--- src/rtl/ped_crossing_ctrl.sv ---
// Pedestrian crossing controller: debounced request latch, walk grant on
// the start of pure red, flashing clearance, and abort on loss of pure red.
module ped_crossing_ctrl #(
   parameter int unsigned DEBOUNCE_CYCLES = 1_000_000,
   parameter int unsigned WALK_TIME       = 20_000_000,
   parameter int unsigned FLASH_TIME      = 8_000_000,
   parameter int unsigned FLASH_HALF      = 2_000_000
) (
   input  logic Clock,
   input  logic Reset,
   input  logic Button,
   input  logic Red,
   input  logic Yellow,
   input  logic Green,
   output logic Walk,
   output logic DontWalk,
   output logic ReqPending,
   output logic WalkDone,
   output logic Conflict
);

   typedef enum logic [1:0] {
      S_IDLE,
      S_WAIT,
      S_WALK,
      S_FLASH
   } state_t;

   localparam logic [31:0] DEB_LAST   = 32'(DEBOUNCE_CYCLES - 1);
   localparam logic [31:0] WALK_LAST  = 32'(WALK_TIME - 1);
   localparam logic [31:0] FLASH_LAST = 32'(FLASH_TIME - 1);
   localparam logic [31:0] HALF_LAST  = 32'(FLASH_HALF - 1);

   state_t      state_q, state_d;
   logic        sync1_q, sync1_d;
   logic        sync2_q, sync2_d;
   logic        deb_state_q, deb_state_d;
   logic [31:0] deb_cnt_q, deb_cnt_d;
   logic        press_q, press_d;
   logic        prev_red_only_q, prev_red_only_d;
   logic [31:0] phase_cnt_q, phase_cnt_d;
   logic [31:0] flash_cnt_q, flash_cnt_d;
   logic        flash_phase_q, flash_phase_d;
   logic        walk_done_q, walk_done_d;
   logic        conflict_q, conflict_d;

   logic red_only;
   logic red_start;

   assign red_only  = Red & ~Yellow & ~Green;
   assign red_start = red_only & ~prev_red_only_q;

   // Synchronizer and debounce; press is the accepted rising level change.
   always_comb begin
      sync1_d     = Button;
      sync2_d     = sync1_q;
      deb_state_d = deb_state_q;
      deb_cnt_d   = '0;
      press_d     = 1'b0;
      if (sync2_q != deb_state_q) begin
         if (deb_cnt_q == DEB_LAST) begin
            deb_state_d = sync2_q;
            press_d     = sync2_q;
         end else begin
            deb_cnt_d = deb_cnt_q + 32'd1;
         end
      end
   end

   always_comb begin
      state_d         = state_q;
      phase_cnt_d     = phase_cnt_q;
      flash_cnt_d     = flash_cnt_q;
      flash_phase_d   = flash_phase_q;
      walk_done_d     = 1'b0;
      conflict_d      = 1'b0;
      prev_red_only_d = red_only;
      unique case (state_q)
         S_IDLE: begin
            if (press_q) state_d = S_WAIT;
         end
         S_WAIT: begin
            if (red_start) begin
               state_d     = S_WALK;
               phase_cnt_d = '0;
            end
         end
         S_WALK: begin
            if (!red_only) begin
               state_d    = S_IDLE;
               conflict_d = 1'b1;
            end else if (phase_cnt_q == WALK_LAST) begin
               state_d       = S_FLASH;
               phase_cnt_d   = '0;
               flash_cnt_d   = '0;
               flash_phase_d = 1'b0;
            end else begin
               phase_cnt_d = phase_cnt_q + 32'd1;
            end
         end
         S_FLASH: begin
            if (!red_only) begin
               state_d    = S_IDLE;
               conflict_d = 1'b1;
            end else if (phase_cnt_q == FLASH_LAST) begin
               state_d     = S_IDLE;
               walk_done_d = 1'b1;
            end else begin
               phase_cnt_d = phase_cnt_q + 32'd1;
               if (flash_cnt_q == HALF_LAST) begin
                  flash_cnt_d   = '0;
                  flash_phase_d = ~flash_phase_q;
               end else begin
                  flash_cnt_d = flash_cnt_q + 32'd1;
               end
            end
         end
         default: state_d = S_IDLE;
      endcase
   end

   always_comb begin
      Walk       = 1'b0;
      DontWalk   = 1'b1;
      ReqPending = 1'b0;
      unique case (state_q)
         S_IDLE:  ;
         S_WAIT:  ReqPending = 1'b1;
         S_WALK: begin
            Walk     = 1'b1;
            DontWalk = 1'b0;
         end
         S_FLASH: DontWalk = flash_phase_q;
         default: ;
      endcase
   end

   assign WalkDone = walk_done_q;
   assign Conflict = conflict_q;

   always_ff @(posedge Clock) begin
      if (Reset) begin
         state_q         <= S_IDLE;
         sync1_q         <= 1'b0;
         sync2_q         <= 1'b0;
         deb_state_q     <= 1'b0;
         deb_cnt_q       <= '0;
         press_q         <= 1'b0;
         prev_red_only_q <= 1'b1;
         phase_cnt_q     <= '0;
         flash_cnt_q     <= '0;
         flash_phase_q   <= 1'b0;
         walk_done_q     <= 1'b0;
         conflict_q      <= 1'b0;
      end else begin
         state_q         <= state_d;
         sync1_q         <= sync1_d;
         sync2_q         <= sync2_d;
         deb_state_q     <= deb_state_d;
         deb_cnt_q       <= deb_cnt_d;
         press_q         <= press_d;
         prev_red_only_q <= prev_red_only_d;
         phase_cnt_q     <= phase_cnt_d;
         flash_cnt_q     <= flash_cnt_d;
         flash_phase_q   <= flash_phase_d;
         walk_done_q     <= walk_done_d;
         conflict_q      <= conflict_d;
      end
   end

endmodule

--- config.mk ---
export PLATFORM = ihp-sg13g2
export DESIGN_NAME = ped_crossing_ctrl
export DESIGN_NICKNAME = d
export VERILOG_FILES = /design/src/rtl/ped_crossing_ctrl.sv
export SDC_FILE = /design/constraint.sdc
export NUM_CORES = 1
export LEC_CHECK = 0
export ABC_AREA = 1
export ABC_CLOCK_PERIOD_IN_PS = 5600
export BUFFER_PORTS_ARGS = -buffer_cell sg13g2_buf_4
export CORE_UTILIZATION = 34
export CTS_CLUSTER_SIZE = 4
export DETAILED_ROUTE_END_ITERATION = 12
export PLACE_DENSITY_LB_ADDON = 0.3
export SYNTH_ARGS = -nofsm -noshare
export SYNTH_HDL_FRONTEND = slang
export SYNTH_SLANG_ARGS = --single-unit
--- constraint.sdc ---
create_clock -name Clock -period 5.6 [get_ports Clock]
set_clock_uncertainty 0.2 [all_clocks]
set_input_delay 1.12 -clock Clock [delete_from_list [all_inputs] [get_ports Clock]]
set_output_delay 1.12 -clock Clock [all_outputs]
set_load 0.1 [all_outputs]
==> flow_summary.yaml, run 1 <==
sta:
  maxSlewHeadroom_pct: 82.1
  fin_crit_sh_pct: 55.7
  hold_slack_ns: 0.0651
  setup-violations-final: 0
  min_period_ns: 3.12
  pins_over_their_fanout_limit: 1
  drv_slew: 0
  timing.final.hold_violations: 0
  grt_setup_unrepaired: "no"
  timing.fmax_mhz: 321
  tns_setup_ns: 0
  timing_worst_slew_pin_value_ns: 0.450
clocking:
  clk_pin_slew_worst_paths_ns: 0.03
  clk_path_buf_depth: 2
  postCtsHoldBufs: 0
  post_cts_resize_count: 0
  cts_buffers: 17
  clock-sinks: 106
  cts_setup_buffers: 0
  insertion_delay_of_the_later_clocked_pin_in_the_worst_skew_pair_ns: 0.30
  clockRootBuffer: "buf_8"
  cts-htree-levels: 4
  tritoncts_clock_tree: "built"
global_route:
  number_of_antenna_violations_at_the_first_check_in_global_routing: 0
  global_route_total_usage_across_every_layer_pct: 4.90
  first_global_vias: 4296
  grt_remaining_overflow: 0
  grt_start_max_net_pins: 17
  grt_first_pass_wirelength_um: 23900
floorplanning:
  floorplan.rows: 43
  nWellTaps: 0
  pin_count: 11
  placeableCoreArea_um2: 27200
  die_height_um: 203
  die_width_um: 203
  die_area_um2: 41000
  initial_utilization_pct: 35.1
outcome:
  failed_checks: "max-fanout violations"
  outcome: "complete, but fails checks"
detailed_routing:
  detail_route.drc_violations: 0
  wirelength_um: 14100
  drt-vias-per-instance: 5.34
  antenna_left: 0
  dr_total_vias: 4173
  firstDrtPassIters: 4
  drt_iter0_drc: 158
  route.detailed.wl_per_inst_um: 18.0
setup_path:
  crit_type: "in -> reg"
  critPathRequiredTime_ns: 5.57
  timing.critical_path.fanout_max: 5
  cp-start-kind: "input pin"
  setup.worst_path.end_class: "flip-flop"
  cp_data_arrival_time_ns: 3.09
  regToRegSetupSlack_ns: 2.71
synthesis:
  syn_area_per_cell_um2: 14.8
  synth_top_cell_area_share_pct: 54.4
  yosysSeqAreaShare_pct: 54.4
  synth_seq_cells: 106
  synth_largest_area_cell: "dfrbpq_1"
  post_synth_main_area_contributors: "dfrbpq_1 54%, nor2_1 9.6%, nor3_1 8.6%"
  syn_inst: 643
  combined_area_of_all_synthesized_cells_um2: 9540
  post_synth_num_cell_types: 24
  synth-warning-count: 1
placement:
  place.port_buffers: 10
  gpl.final_weighted_congestion: 0.443
  total_half_perimeter_wirelength_after_legalization_and_detailed_placement_um: 10800
pwr:
  ir_worst_vdd_mv: 1.94
  power_density_nw_per_um2: 151
  total_leakage_power_nw: 1020
final_layout:
  layout_nets: 784
  filler_cell_count: 1755
  antenna_cells: 0
  area_delta_synth_final_pct: 17.8
  drive_gt1_share_pct: 5.12
hold_path:
  min_path_type: "reg -> reg"
job:
  timing.max_cap.violations: 0
==> cell usage in the layout, fill, tap and decap left out, types with 9 or more instances in the layout <==
cell type	n
o21ai_1	17
inv_1	110
nand4_1	17
buf_1	14
dfrbpq_1	106
nor3_1	90
nand2_1	58
buf_4	10
nor4_1	16
nor2b_1	12
tiehi	106
buf_16	16
a21oi_1	23
nor2_1	126
nor3_2	9
nand3_1	21
==> synthesized netlist by cell type <==
cell      count
nand2_1      58
inv_1       104
nor3_2        9
xnor2_1       2
a221oi_1      6
dfrbpq_1    106
tiehi         1
nor2b_2       1
o21ai_1      17
a21oi_1      23
or3_1         1
nor4_1       16
nand2b_1      3
nand3b_1      6
nor2b_1      12
and2_1        4
nor3_1       90
and3_1        2
a22oi_1       2
nand3_1      21
nor2_1      126
nand2_2       3
nand4_1      17
buf_1        13
==> layer usage <==
layer	global-route usage, %	vias up	wire length (um)
Metal3	8.33	28	6330
Metal5	0	-	0
Metal4	0	0	221
Metal2	11.6	1776	7550
Metal1	-	2369	-
==> flip-flops by register name (all words and copies together) (netlist names) <==
name             count
flash_phase_q        1
WalkDone             1
Conflict             1
prev_red_only_q      1
sync2_q              1
flash_cnt_q         32
press_q              1
deb_cnt_q           32
phase_cnt_q         32
deb_state_q          1
state_q              2
sync1_q              1
==> critical path: stages <==
cell and delay (ns):
buf_4 0.06, inv_1 0.03, nor3_1 0.12, inv_1 0.10, nor2_1 0.12, nand3_1 0.23, nor3_2 0.16, nand2_1 0.09
nor2_1 0.12, nand2_1 0.13, nor3_2 0.14, nand3_1 0.11, nor2_1 0.12, nand2_1 0.10, inv_1 0.09, nand2_1 0.10
inv_1 0.06, nor2_1 0.04, nor3_1 0.07
==> per-stage QoR <==
step / util [%] / std cells / area [um2] / total power [mW] / setup WS, ns
2_1_floorplan: - / 748 / 10300 / 1.05 / 2.66
3_3_place_gp: 38.5 / 759 / 10500 / 1.05 / 2.22
3_5_place_dp: 38.5 / 759 / 10500 / 1.05 / 2.18
4_1_cts: 41.4 / 782 / 11200 / 1.71 / 2.48
5_1_grt: 41.4 / 782 / 11200 / 1.74 / 2.18
6_report: 41.4 / 782 / 11200 / 1.69 / 2.48
==> final cells by class <==
cell class | instances | area, um2 | share of cell area (%)
Sequential cell | 106 | 5190 | 46.2
Multi-Input combinational cell | 419 | 3680 | 32.8
Tie cell | 106 | 769 | 6.85
Clock buffer | 17 | 749 | 6.67
Inverter | 104 | 566 | 5.04
Timing Repair Buffer | 24 | 247 | 2.20
Clock inverter | 6 | 32.7 | 0.291
==> report_power, final <==
part           total [mW]  switching, mW  internal (mW)
Combinational      0.0199         0.0160        0.00382
Sequential           1.03       0.000379           1.03
Clock               0.646          0.215          0.431
Total                1.69          0.231           1.46
==> final timing paths <==
kind	from	cells after the start	to
worst min-delay path	sync1_q$_SDFF_PP0_	1	sync2_q$_SDFF_PP0_
worst min register to register	sync1_q$_SDFF_PP0_	1	sync2_q$_SDFF_PP0_
worst max register to register	phase_cnt_q[0]$_SDFFE_PP0P_	20	flash_cnt_q[28]$_SDFFE_PP0P_
worst max-delay path	Red	19	flash_cnt_q[28]$_SDFFE_PP0P_
==> kinds of logic (layout without fill, tap and decap cells) <==
kind of cell	count (synthesis)	after routing	share of synthesized area, %
simple gates	369	369	33.3
flops	106	106	54.4
xor+xnor	2	2	0.304
compound gates	48	48	4.94
other cells	1	106	0.0761
buf+inv	117	151	6.92
No activity file was read; power rests on OpenSTA's default activity.
==> inputs of run 2 (changes only) <==
Settings changed: ABC_CLOCK_PERIOD_IN_PS 5600 to 3080.
Clock period 5.6 ns to 3.08 ns, I/O delays scaled along.
==> run 2 against run 1 <==
  * The flow still finishes with violations (max-fanout violations)
  * Non-clock buffer count rose by 6
  * Critical endpoint is now deb_cnt_q[31]$_SDFF_PP0_
  * Hold slack got worse by 0.0099 ns
  * Count of clock-buffer cells in the layout unchanged
  * Largest power group unchanged
  * Register-to-register slack got worse by 2.4 ns
  * Critical path type is now reg -> reg
  * Global-route usage is essentially flat
  * Setup slack worse by 2.1 ns
  * Flip-flop and latch count unchanged
  * Final cell count grew 0.77%
==> flow_summary.yaml, run 2 (synthesis results as in run 1) <==
outcome:
  outcome: "complete, but fails checks"
  failed_checks: "max-fanout violations"
final_layout:
  drive_gt1_share_pct: 5.46
  layout.cells.non_filler: 788
  area_delta_synth_final_pct: 18.3
  layout_nets: 790
  final_common_cell: "nor2_1"
  top_regs: "deb_cnt_q (32), flash_cnt_q (32), phase_cnt_q (32)"
  antenna_cells: 0
  mostFrequentLayoutCells: "125 x nor2_1, 110 x inv_1, 106 x dfrbpq_1, 106 x tiehi, 90 x nor3_1"
  final_design_area_no_fill_um2: 11300
floorplanning:
  pin_count: 11
  nWellTaps: 0
  initial_utilization_pct: 35.1
  die_width_um: 203
  floorplan.rows: 43
  die_area_um2: 41000
  die_height_um: 203
  placeableCoreArea_um2: 27200
detailed_routing:
  firstDrtPassIters: 4
  drt_iter0_drc: 218
  drt-vias-per-instance: 5.37
  antenna_left: 0
  wirelength_um: 13900
  dr_total_vias: 4234
  route.detailed.wl_per_inst_um: 17.7
  detail_route.drc_violations: 0
placement:
  place.port_buffers: 10
  post-place-cells: 760
  detailed_place.area_um2: 10500
  total_half_perimeter_wirelength_after_legalization_and_detailed_placement_um: 10800
  gpl.final_weighted_congestion: 0.437
global_route:
  global_route_total_usage_across_every_layer_pct: 4.86
  grt_remaining_overflow: 0
  global_route.peak_usage_layer: "Metal2"
  grt_use_metal2_pct: 11.7
  grt_util_metal4_pct: 0.0324
  first_global_vias: 4250
  grt_start_max_net_pins: 17
  number_of_antenna_violations_at_the_first_check_in_global_routing: 0
  grt_first_pass_wirelength_um: 23700
  grt_use_metal3_pct: 8.07
setup_path:
  timing.critical_path.fanout_max: 4
  critical_path.max_stage_delay_ns: 0.25
  setup.worst_path.end_class: "flip-flop"
  cp-start-kind: "flip-flop"
  cp_data_arrival_time_ns: 2.73
  crit_top_cell: "nor3_2"
  crit_type: "reg -> reg"
  cpMaxStageDelayCell: "nand4_1"
  worstPathCellList: "nand2_2 -> nor3_2 -> nand4_1 -> buf_2 -> nor3_2 -> nand4_1 -> nor3_2 -> nand4_1 -> nor3_2 -> nand3_1 -> nor3_2 -> nand3_1 -> nor3_2 -> nand2_2 -> nand2_2 -> nor2b_2"
  critPathRequiredTime_ns: 3.06
clocking:
  postCtsHoldBufs: 0
  cts-htree-levels: 4
  clock-sinks: 106
  clk_path_buf_depth: 2
  cts_buffers: 17
  clk_pin_slew_worst_paths_ns: 0.03
  clockRootBuffer: "buf_8"
  insertion_delay_of_the_later_clocked_pin_in_the_worst_skew_pair_ns: 0.30
  tritoncts_clock_tree: "built"
sta:
  timing.fmax_mhz: 364
  fin_crit_sh_pct: 89.2
  timing.final.hold_violations: 0
  maxSlewHeadroom_pct: 80.4
  setup-violations-final: 0
  pins_over_their_fanout_limit: 1
  grt_setup_unrepaired: "no"
  min_period_ns: 2.75
  drv_slew: 0
  tns_setup_ns: 0
  timing_worst_slew_pin_value_ns: 0.490
job:
  timing.max_cap.violations: 0
pwr:
  power_density_nw_per_um2: 272
  total_leakage_power_nw: 1030
  ir_worst_vdd_mv: 2.91
  fin_total_pwr_mw: 3.07
hold_path:
  min_path_type: "reg -> reg"
run 2: changes by cell type in the layout (fill, tap and decap cells not counted):
cell / previous run / this run
nor2_1: 126 / 125
nand2_2: 3 / 4
nand2_1: 58 / 57
buf_2: 0 / 1
nor2_2: 0 / 1
buf_1: 14 / 19
run 2: layer usage:
layer   share of wire, %  wire [um]
Metal2                52       7240
Metal3                46       6340
Metal4               2.4        336
Metal5            0.0072          1
run 2: cell type report:
class | instances | area [um2]
Fill cell | 1691 | 15900
Sequential cell | 106 | 5190
Multi-Input combinational cell | 419 | 3690
Tie cell | 106 | 769
Clock buffer | 17 | 749
Inverter | 104 | 566
Timing Repair Buffer | 30 | 292
Clock inverter | 6 | 32.7
run 2: worst paths after layout:
kind                              endpoint                    start  cells after the start  slack (ns)
setup / recovery  deb_cnt_q[31]$_SDFF_PP0_  deb_cnt_q[0]$_SDFF_PP0_                     16        0.33
hold / removal          sync2_q$_SDFF_PP0_       sync1_q$_SDFF_PP0_                      1        0.06
setup reg to reg  deb_cnt_q[31]$_SDFF_PP0_  deb_cnt_q[0]$_SDFF_PP0_                     16        0.33
hold reg to reg         sync2_q$_SDFF_PP0_       sync1_q$_SDFF_PP0_                      1        0.06
run 2: worst max-delay path, delay by kind of cell, from the launching register on:
kind	cells	cell delay (ns)
buf+inv	1	0.11
simple gates	15	2.12
flops	1	0.20
run 2: metrics by stage:
step,hold WS [ns],util (%),worst slack (ns)
6_report,0.0551,41.6,0.331
3_3_place_gp,0.0489,38.5,0.285
2_1_floorplan,0.0464,-,0.640
4_1_cts,0.0506,41.4,0.270
5_1_grt,0.0687,41.6,0.0375
3_5_place_dp,0.0489,38.5,0.171
run 2: what timing repair did:
item,in CTS,in global routing
gates resized for setup,0,2
setup endpoints to repair,0,3
setup buffers,0,5
run 2: power by group:
part | switching (mW) | internal, mW
Sequential | 0.000548 | 1.86
Clock | 0.389 | 0.783
Combinational | 0.0290 | 0.00695
Total | 0.418 | 2.66
